<file path="src/rtl/led_pkg.sv">
// Shared definitions for the LED-side event indicators: blink FSM states and
// board timing constants (also used by the button debouncer threshold).
package led_pkg;

    typedef enum logic [1:0] {
        IDLE = 2'd0,
        ON   = 2'd1,
        GAP  = 2'd2
    } led_state_t;

    localparam int unsigned CLK_HZ      = 100_000_000;
    localparam int unsigned BLINK_100MS = 10_000_000;

    function automatic int unsigned max_u(input int unsigned a, input int unsigned b);
        return (a > b) ? a : b;
    endfunction

endpackage

</file>
<file path="src/rtl/pulse_to_led_down_timer.sv">
// Loadable down-counter: loads on request, then counts down and rests at zero.
// `expired` flags the final counted cycle (value of 1).
module down_timer #(
    parameter int unsigned WIDTH = 8
) (
    input  logic             clk,
    input  logic             rst_n,
    input  logic             load,
    input  logic [WIDTH-1:0] load_value,
    output logic [WIDTH-1:0] value,
    output logic             expired
);

    always_ff @(posedge clk or negedge rst_n) begin
        if (!rst_n) begin
            value <= '0;
        end else if (load) begin
            value <= load_value;
        end else if (value != '0) begin
            value <= value - WIDTH'(1);
        end
    end

    always_comb begin
        expired = (value == WIDTH'(1));
    end

endmodule

</file>
<file path="src/rtl/pulse_to_led.sv">
// Turns single-cycle event strobes into visible LED blinks (on, then forced gap),
// queueing strobes that arrive mid-blink in a saturating pending counter.
module pulse_to_led
    import led_pkg::*;
#(
    parameter int unsigned ON_CYCLES  = BLINK_100MS,
    parameter int unsigned GAP_CYCLES = BLINK_100MS,
    parameter int unsigned CNT_W      = 4
) (
    input  logic             clk,
    input  logic             rst_n,
    input  logic             pulse_in,
    input  logic             ovf_clr,
    output logic             led,
    output logic             busy,
    output logic [CNT_W-1:0] pending,
    output logic             overflow
);

    localparam int unsigned         MAX_CYCLES = max_u(ON_CYCLES, GAP_CYCLES);
    localparam int unsigned         TW         = $clog2(MAX_CYCLES) + 1;
    localparam logic [TW-1:0]       ON_LOAD    = TW'(ON_CYCLES);
    localparam logic [TW-1:0]       GAP_LOAD   = TW'(GAP_CYCLES);
    localparam logic [CNT_W-1:0]    PEND_MAX   = '1;

    led_state_t      state;
    logic            start_on;
    logic            to_gap;
    logic            to_idle;
    logic            inc;
    logic            dec;
    logic            drop;
    logic            timer_load;
    logic [TW-1:0]   timer_load_value;
    logic [TW-1:0]   timer_value;
    logic            timer_expired;

    down_timer #(
        .WIDTH(TW)
    ) u_timer (
        .clk        (clk),
        .rst_n      (rst_n),
        .load       (timer_load),
        .load_value (timer_load_value),
        .value      (timer_value),
        .expired    (timer_expired)
    );

    // A pulse not consumed to start a blink is queued, or dropped when saturated.
    always_comb begin
        start_on = 1'b0;
        to_gap   = 1'b0;
        to_idle  = 1'b0;
        inc      = 1'b0;
        dec      = 1'b0;
        drop     = 1'b0;
        unique case (state)
            IDLE: begin
                start_on = pulse_in;
            end
            ON: begin
                to_gap = timer_expired;
                if (pulse_in) begin
                    inc  = (pending != PEND_MAX);
                    drop = (pending == PEND_MAX);
                end
            end
            GAP: begin
                if (timer_expired && pending != '0) begin
                    dec      = 1'b1;
                    start_on = 1'b1;
                    if (pulse_in) begin
                        inc  = (pending != PEND_MAX);
                        drop = (pending == PEND_MAX);
                    end
                end else if (timer_expired) begin
                    start_on = pulse_in;
                    to_idle  = !pulse_in;
                end else if (pulse_in) begin
                    inc  = (pending != PEND_MAX);
                    drop = (pending == PEND_MAX);
                end
            end
            default: begin
                to_idle = 1'b1;
            end
        endcase
    end

    always_comb begin
        timer_load       = start_on | to_gap;
        timer_load_value = start_on ? ON_LOAD : GAP_LOAD;
    end

    always_ff @(posedge clk or negedge rst_n) begin
        if (!rst_n) begin
            state    <= IDLE;
            led      <= 1'b0;
            busy     <= 1'b0;
            pending  <= '0;
            overflow <= 1'b0;
        end else begin
            if (start_on) begin
                state <= ON;
                led   <= 1'b1;
                busy  <= 1'b1;
            end else if (to_gap) begin
                state <= GAP;
                led   <= 1'b0;
            end else if (to_idle) begin
                state <= IDLE;
                led   <= 1'b0;
                busy  <= 1'b0;
            end

            if (inc && !dec) begin
                pending <= pending + CNT_W'(1);
            end else if (dec && !inc) begin
                pending <= pending - CNT_W'(1);
            end

            if (drop) begin
                overflow <= 1'b1;
            end else if (ovf_clr) begin
                overflow <= 1'b0;
            end
        end
    end

endmodule

</file>
<file path="config.mk">
export PLATFORM = asap7
export DESIGN_NAME = pulse_to_led
export DESIGN_NICKNAME = d
export VERILOG_FILES = /design/src/rtl/led_pkg.sv /design/src/rtl/pulse_to_led_down_timer.sv /design/src/rtl/pulse_to_led.sv
export SDC_FILE = /design/constraint.sdc
export NUM_CORES = 1
export LEC_CHECK = 0
export BUFFER_PORTS_ARGS = -buffer_cell BUFx2_ASAP7_75t_R
export CORE_MARGIN = 1
export CORE_UTILIZATION = 45
export CORNER = TC
export DETAILED_ROUTE_END_ITERATION = 10
export GPL_ROUTABILITY_DRIVEN = 0
export PLACE_DENSITY = 0.77
export SYNTH_ARGS = -nofsm -noshare
export SYNTH_HDL_FRONTEND = slang
export SYNTH_HIERARCHICAL = 1
export SYNTH_MINIMUM_KEEP_SIZE = 0
export SYNTH_SLANG_ARGS = --single-unit
</file>
<file path="constraint.sdc">
# times in ps, capacitances in fF
create_clock -name clk -period 430 [get_ports clk]
set_input_delay 86 -clock clk [delete_from_list [all_inputs] [get_ports clk]]
set_output_delay 86 -clock clk [all_outputs]
set_load 2 [all_outputs]
</file>
==> reports/results.ini, run 1 <==
[routing]
dr_total_vias=2431
antenna_left=0
vias_per_cell=6.40
drc=0
firstDrtPassIters=3
drt_iter0_markers=91
wirelength_um=612
routedWlPerCell_um=1.61

[sta]
max_freq_ghz=2.41
finalCriticalPeriod_ps=415
fin_crit_sh=0.965
setup_violations=0
finClkSkew_ps=5.54
worst_pin_slew_ps=152
hold_violations=0
rsz0062_at_grt=no
slew_violations=0
relSlewSlack=0.526
fin_tns_setup_ps=0

[global_route]
grt_start_max_net_pins=34
grt_pass1_wl_um=1030
grt_usage=0.0654
grt_pass1_vias=2290
grt_overflow=0

[worst_setup_path]
path_class=register to register
cp-start-kind=register
end_kind=register
crit_path_cell_trace=AND5x2, AND2x4, AND5x2, NOR2x2, AND2x2, OA211x2, FAx1, INVx1, AND3x1, AO21x1, XNOR2x1
cp_data_arrival_time_ps=448
cp_num_buf_inv=1
cp_common_cell=AND5x2
cpMaxStageDelayCell=DFFASRHQNx1
critPathMaxFanout=7
cpPeakStageDelay_ps=69
crit_required_ps=463
crit_family=simple AND/OR/NAND/NOR gates

[clock_tree]
clock-root-buffer=BUFx2
clk_latency_ps=53
clock_path_buffers=2
postCtsSetupRepairBufs=0
clkTransAtPathRegs_ps=34
clock_sinks=33
cts_tree=done
cts-buffers-inserted=5
cts_hold_buf=0
htreeDepth=2

[place]
dp_hpwl_um=462
dp.cells=372
numPortBuffers=10

[power_and_ir_drop]
p_total_w=0.000431
leakagePower_nw=27.1
vdd_drop_max_mv=2.22
power.density_nw_per_um2=10400

[final_layout]
drive_above_1_share=0.351
fin_nets=320
final_cells=380
layout_common_cells=41 x TIEHIx1, 33 x DFFASRHQNx1, 23 x INVx1
diodes=0
final_common_cell=TIEHIx1
syn_to_final_growth_pct=17.2

[min_path]
min-delay-path-class=primary input to register

[floorplanning]
rows=32
design.core.area_um2=76.0
ioPinCount=11
die_w_um=10.9
fp.dieH_um=10.9
die_area_um2=118
start_util=0.466

[synth]
syn_area_um2=35.5
yosys_warnings=33
syn_avg_cell_area_um2=0.148
synth_cells=239

[run_status]
status=finished clean

[run]
drv_cap=0

==> stage by stage <==
step	hold WS, ps	area [um2]	util	worst slack, ps
after CTS	37.5	41.6	0.547	9.14
final	38.6	41.6	0.547	15.0
after global placement	56.4	40.5	0.533	5.76
after global routing	35.1	41.6	0.547	3.10
after floorplan	54.8	37.9	-	5.20
after detailed placement	58.9	40.5	0.533	-2.81
==> layer usage <==
metal  vias to the layer above  track usage  wire, um
M3                         107        0.136       326
M7                           -            0         0
M2                        1348        0.149       232
M6                           0            0         0
M1                         961            -         -
M4                          15       0.0140        39
M5                           0       0.0181        14
==> timing repair <==
| action | in CTS | in global routing |
|---|---|---|
| pin swaps | 0 | 2 |
| resized for setup | 1 | 0 |
| setup endpoints to repair | 1 | 1 |
==> worst paths after layout <==
kind                                   startpoint           endpoint  slack, ps  cells after the start
min in group asynchronous                   rst_n         pending[3]         49                      1
worst max register to register  u_timer/value[13]         pending[2]         15                     11
max in group asynchronous                   rst_n  u_timer/value[14]        339                      1
worst min register to register           overflow           overflow         57                      1
worst min-delay path                      ovf_clr           overflow         39                      2
worst max-delay path            u_timer/value[13]         pending[2]         15                     11
==> area by class of cell <==
class / count / area [um2]
clock buffers: 7 / 0.773
clock inverters: 1 / 0.0875
fillers: 410 / 34.5
inverters: 24 / 1.06
multi-input cells: 164 / 20.4
flip-flops and latches: 33 / 12.5
well taps: 64 / 1.87
tie cells: 58 / 2.54
repair buffers: 29 / 2.39
==> state kept, by name, summed over array words and instances (netlist names) <==
name           cells
busy               1
overflow           1
pending            4
state              2
u_timer/value     25
==> power by group <==
group | internal, W | leakage [nW] | total (W) | switching [W]
Sequential | 0.000120 | 5.58 | 0.000146 | 0.0000255
Clock | 0.0000323 | 1.06 | 0.0000644 | 0.0000321
Combinational | 0.000114 | 20.5 | 0.000220 | 0.000107
Total | 0.000267 | 27.1 | 0.000431 | 0.000164
Note: power is estimated with default switching activity, not from simulation.
==> run 2: changes to the inputs <==
Settings changed: ABC_AREA from default to 1, MAX_ROUTING_LAYER from default to M5.
==> run 2 against run 1 <==
Worst setup slack better by 4.6 ps; clock-buffer cell count stayed put; non-clock buffer count is 8 lower; first-iteration DRC count shrank 76%; critical endpoint unchanged; routed wire length fell by 4.7%; clock skew down 0.82 ps; synthesized area grew 9.3%; global-route usage grew 1.6 points; maximum frequency rose by 1.1%.
==> reports/results.ini, run 2 <==
[final_layout]
largestRegisters=u_timer/value (25), pending (4), state (2)
final_util=0.527  ; -0.0201
layout_common_cells=54 x NAND2x1, 45 x INVx1, 41 x TIEHIx1
largest_reg_flops=25  ; unchanged
drive_above_1_share=0.215  ; -0.136
fin_nets=380  ; +19%
regMostFlops=u_timer/value
syn_to_final_growth_pct=15.1
final_common_cell=NAND2x1
stdcell_area_um2=44.6  ; +7.4%
diodes=0  ; unchanged

[power_and_ir_drop]
leakagePower_nw=28.7  ; +5.8%
vdd_drop_max_mv=2.40  ; +8.2%
power.density_nw_per_um2=11000  ; +6.4%
p_total_w=0.000492  ; +14%

[floorplanning]
fp.dieH_um=11.3  ; +3.7%
rows=34  ; +6.3%
die_area_um2=127  ; +7.6%
design.core.area_um2=84.8  ; +11%
start_util=0.458  ; -0.00893
ioPinCount=11  ; unchanged
die_w_um=11.3  ; +3.7%

[synth]
yosys_warnings=33  ; unchanged
syn_avg_cell_area_um2=0.129  ; -13%
synth_cells=300  ; +26%
syn_area_um2=38.8  ; +9.3%

[min_path]
min-delay-path-class=primary input to register
worstHoldPathCells=3  ; +1

[routing]
wirelength_um=583  ; -4.7%
routedWlPerCell_um=1.31  ; -18%
drt_iter0_markers=22  ; -76%
firstDrtPassIters=4  ; +1
drc=0  ; unchanged
vias_per_cell=5.39  ; -16%
antenna_left=0  ; unchanged
dr_total_vias=2392  ; -1.6%

[place]
numPortBuffers=10  ; unchanged
dp_hpwl_um=465  ; +0.71%
dpl_cell_area_um2=43.6  ; +7.6%

[worst_setup_path]
endpoint=pending[2]
end_kind=register
cp-startpoint=u_timer/value[19]
cp_data_arrival_time_ps=445  ; -3 ps
worst-r2r-cell-count=12  ; +1
critPathMaxFanout=6  ; -1
cp-start-kind=register
crit_required_ps=465  ; +2 ps
rr_endpoint=pending[2]
ff2ff_setup_slack_ps=20  ; +5 ps
r2r-start=u_timer/value[19]
path_class=register to register

[sta]
fin_tns_setup_ps=0  ; unchanged
worst_pin_slew_ps=145  ; -6.30 ps
finClkSkew_ps=4.72  ; -0.822 ps
hold_violations=0  ; unchanged
finalCriticalPeriod_ps=410  ; -4.55 ps
fin_crit_sh=0.955  ; -0.0106
rsz0062_at_grt=no
relSlewSlack=0.546  ; +0.0197
max_freq_ghz=2.44  ; +1.1%
setup_violations=0  ; unchanged
slew_violations=0  ; unchanged

[clock_tree]
postCtsSetupRepairBufs=0  ; unchanged
cts_hold_buf=0  ; unchanged
clock-root-buffer=BUFx2
htreeDepth=2  ; unchanged
clkTransAtPathRegs_ps=32  ; -2 ps
cts_tree=done
clock_path_buffers=2  ; unchanged
clk_latency_ps=52  ; about the same
cts_resized=0  ; -1
cts-buffers-inserted=5  ; unchanged
clock_sinks=33  ; unchanged

[global_route]
grt_usage=0.0814  ; +0.0160
grt_overflow=0  ; unchanged
grt_start_max_net_pins=34  ; unchanged
grt_pass1_wl_um=1010  ; -2.5%
grt_pass1_vias=2328  ; +1.7%

[run_status]
status=finished clean

[run]
drv_cap=0  ; unchanged

==> run 2: layout make-up <==
class	instances	area [um2]
Fill cell	488	40.1
Tie cell	58	2.54
Multi-Input combinational cell	207	23.0
Clock inverter	1	0.0729
Clock buffer	7	0.612
Tap cell	68	1.98
Timing Repair Buffer	21	1.69
Inverter	49	2.27
Sequential cell	33	12.5
==> run 2: through the flow <==
step	worst slack [ps]	instances	hold slack (ps)
after floorplan	0.0868	355	64.8
after global placement	17.4	432	70.4
after detailed placement	5.53	432	70.5
after CTS	4.78	440	49.8
after global routing	4.33	444	46.7
final	19.5	444	52.1
==> run 2: critical path, cell delays in order, from the launching register on <==
cell	delay [ps]
DFFASRHQNx1	75
NAND2x1	20
NOR2x1	24
AND3x2	39
AND4x2	49
AOI21x1	19
OAI21x1	29
NOR2x2	22
FAx1	42
OAI21x1	28
INVx1	16
OAI21x1	12
NAND2x1	15
==> run 2: worst min-delay path by stage <==
stage / slack (ps) / from / endpoint
after floorplan: 65 / rst_n / busy
after global placement: 70 / overflow / overflow
after detailed placement: 71 / overflow / overflow
after CTS: 50 / ovf_clr / overflow
after global routing: 47 / ovf_clr / overflow
final: 52 / ovf_clr / overflow
==> run 2: routing by layer <==
| metal | vias to the layer above | track usage | wire length [um] |
|---|---|---|---|
| M1 | 1014 | - | - |
| M6 | 0 | - | 0 |
| M4 | 6 | 0.0149 | 16 |
| M2 | 1325 | 0.134 | 242 |
| M3 | 47 | 0.136 | 312 |
| M7 | - | - | 0 |
| M5 | 0 | 0.0174 | 12 |
==> run 2: power breakdown <==
part	internal, W	total (W)	switching [W]
logic	0.000113	0.000257	0.000143
clock network	0.0000228	0.0000538	0.0000310
registers	0.000133	0.000182	0.0000488
==> run 3: changes to the inputs <==
Settings changed: REMOVE_ABC_BUFFERS from default to 1.
==> run 3 against run 2 <==
Clock skew is 0.051 ps lower; flip-flop and latch count stayed put; largest cell class unchanged; clock power is 1% higher; sequential power hardly changed; routed wire length is 2.6% higher; critical path type unchanged; global-route usage is 0.071 points higher; worst hold slack better by 0.47 ps.
==> reports/results.ini, run 3 (synthesized netlist as in run 2, its figures left out) <==
[run_status]
status=finished clean

[global_route]
grt_usage=0.0821  ; +0.000705
grt_start_max_net_pins=34  ; unchanged
grt_pass1_vias=2318  ; -0.43%
grt_pass1_wl_um=1020  ; +1.5%
grt_overflow=0  ; unchanged

[worst_setup_path]
r2r-start=u_timer/value[19]
cpMaxStageDelayCell=DFFASRHQNx1
end_kind=register
worst-r2r-cell-count=12  ; unchanged
crit_required_ps=463  ; about the same
cp-start-kind=register
critPathMaxFanout=9  ; +3
cpPeakStageDelay_ps=75  ; about the same
path_class=register to register
cp_num_buf_inv=2  ; +1
cp_data_arrival_time_ps=448  ; +3 ps
crit_family=simple AND/OR/NAND/NOR gates
rr_endpoint=u_timer/value[5]
ff2ff_setup_slack_ps=16  ; -4 ps
crit_path_cell_trace=NAND2x1, NOR2x1, AND3x1, AND4x1, AND3x4, OR3x1, INVx1, BUFx3, NAND2x1, AO21x1, OAI21x1, NOR2x1

[clock_tree]
cts-buffers-inserted=5  ; unchanged
clock_sinks=33  ; unchanged
clock-root-buffer=BUFx2
htreeDepth=2  ; unchanged
clk_latency_ps=52  ; about the same
cts_hold_buf=0  ; unchanged
postCtsSetupRepairBufs=0  ; unchanged
clock_path_buffers=2  ; unchanged
cts_resized=0  ; unchanged
cts_tree=done
clkTransAtPathRegs_ps=32  ; about the same

[final_layout]
stdcell_area_um2=44.4  ; -0.56%
fin_nets=378  ; -0.53%
layout_common_cells=54 x NAND2x1, 45 x INVx1, 41 x TIEHIx1
largest_reg_flops=25  ; unchanged
diodes=0  ; unchanged
drive_above_1_share=0.204  ; -0.0117
regMostFlops=u_timer/value
syn_to_final_growth_pct=14.5
largestRegisters=u_timer/value (25), pending (4), state (2)
final_common_cell=NAND2x1

[sta]
finalCriticalPeriod_ps=414  ; +3.83 ps
worst_pin_slew_ps=151  ; +5.63 ps
max_freq_ghz=2.41  ; -0.92%
fin_tns_setup_ps=0  ; unchanged
slew_violations=0  ; unchanged
finClkSkew_ps=4.67  ; -0.0513 ps
rsz0062_at_grt=no
fin_ws_ps=15.7  ; -3.83 ps
hold_slack_ps=52.6  ; +0.468 ps
relSlewSlack=0.528  ; -0.0176
fin_crit_sh=0.964  ; +0.00890
setup_violations=0  ; unchanged
hold_violations=0  ; unchanged

[routing]
routedWlPerCell_um=1.36  ; +3.3%
wirelength_um=598  ; +2.6%
firstDrtPassIters=2  ; -2
antenna_left=0  ; unchanged
drc=0  ; unchanged
vias_per_cell=5.58  ; +3.6%
drt_iter0_markers=29  ; +32%
dr_total_vias=2461  ; +2.9%

[floorplanning]
fp.dieH_um=11.3  ; unchanged
die_area_um2=127  ; unchanged
design.core.area_um2=84.8  ; unchanged
die_w_um=11.3  ; unchanged
ioPinCount=11  ; unchanged
start_util=0.458  ; unchanged
rows=34  ; unchanged

[power_and_ir_drop]
leakagePower_nw=28.4  ; -1.1%
vdd_drop_max_mv=2.53  ; +5.5%
power.density_nw_per_um2=11000  ; about the same

[min_path]
worstHoldPathCells=3  ; unchanged
min-delay-path-class=primary input to register
hold_end=overflow
hp-start=ovf_clr

[place]
place_ws_ps=18.3  ; +12.8 ps
numPortBuffers=10  ; unchanged
dp_hpwl_um=471  ; +1.2%
dpl_cell_area_um2=43.8  ; +0.33%

[run]
drv_cap=0  ; unchanged

==> run 3: changes by cell type in the layout (fill, tap and decap cells not counted), sizes merged <==
cell / before / now
BUF: 28 / 25
==> run 3: final cells by class <==
cell class	instances	area (um2)
inverters	49	2.27
clock inverters	1	0.0729
tie cells	58	2.54
repair buffers	19	1.52
multi-input cells	207	22.9
clock buffers	6	0.569
well taps	68	1.98
flip-flops and latches	33	12.5
fillers	459	40.4
==> run 3: power by group <==
part	leakage, nW	switching, W	internal [W]
Sequential	5.75	0.0000480	0.000133
Clock	0.725	0.0000318	0.0000226
Combinational	21.9	0.000143	0.000110
==> run 3: worst max-delay path by stage <==
stage	to	from	depth (start not counted)	slack (ps)
2_1_floorplan	u_timer/value[15]	u_timer/value[16]	9	-145
3_3_place_gp	u_timer/value[5]	u_timer/value[19]	12	24
3_5_place_dp	u_timer/value[10]	u_timer/value[19]	10	18
4_1_cts	u_timer/value[10]	u_timer/value[19]	10	16
5_1_grt	u_timer/value[10]	u_timer/value[19]	10	3
6_report	u_timer/value[5]	u_timer/value[19]	12	16
==> run 3: tightest hold or removal path, delay by kind of cell <==
family,cells,cell delay (ps)
buffers and inverters,2,19
AOI/OAI and AO/OA,1,18
==> run 3: routing by layer <==
metal / GRT usage / vias up / wire [um]
M1: - / 1008 / -
M2: 0.143 / 1374 / 238
M3: 0.131 / 70 / 315
M4: 0.0158 / 9 / 34
M5: 0.0154 / 0 / 9
M6: - / 0 / 0
M7: - / - / 0
==> run 3: stage by stage <==
step | instances | util | total power (W)
finish | 441 | 0.524 | 0.000489
CTS | 441 | 0.524 | 0.000492
global placement | 434 | 0.516 | 0.000435
floorplan | 347 | - | 0.000401
detailed placement | 434 | 0.516 | 0.000439
global route | 441 | 0.524 | 0.000509
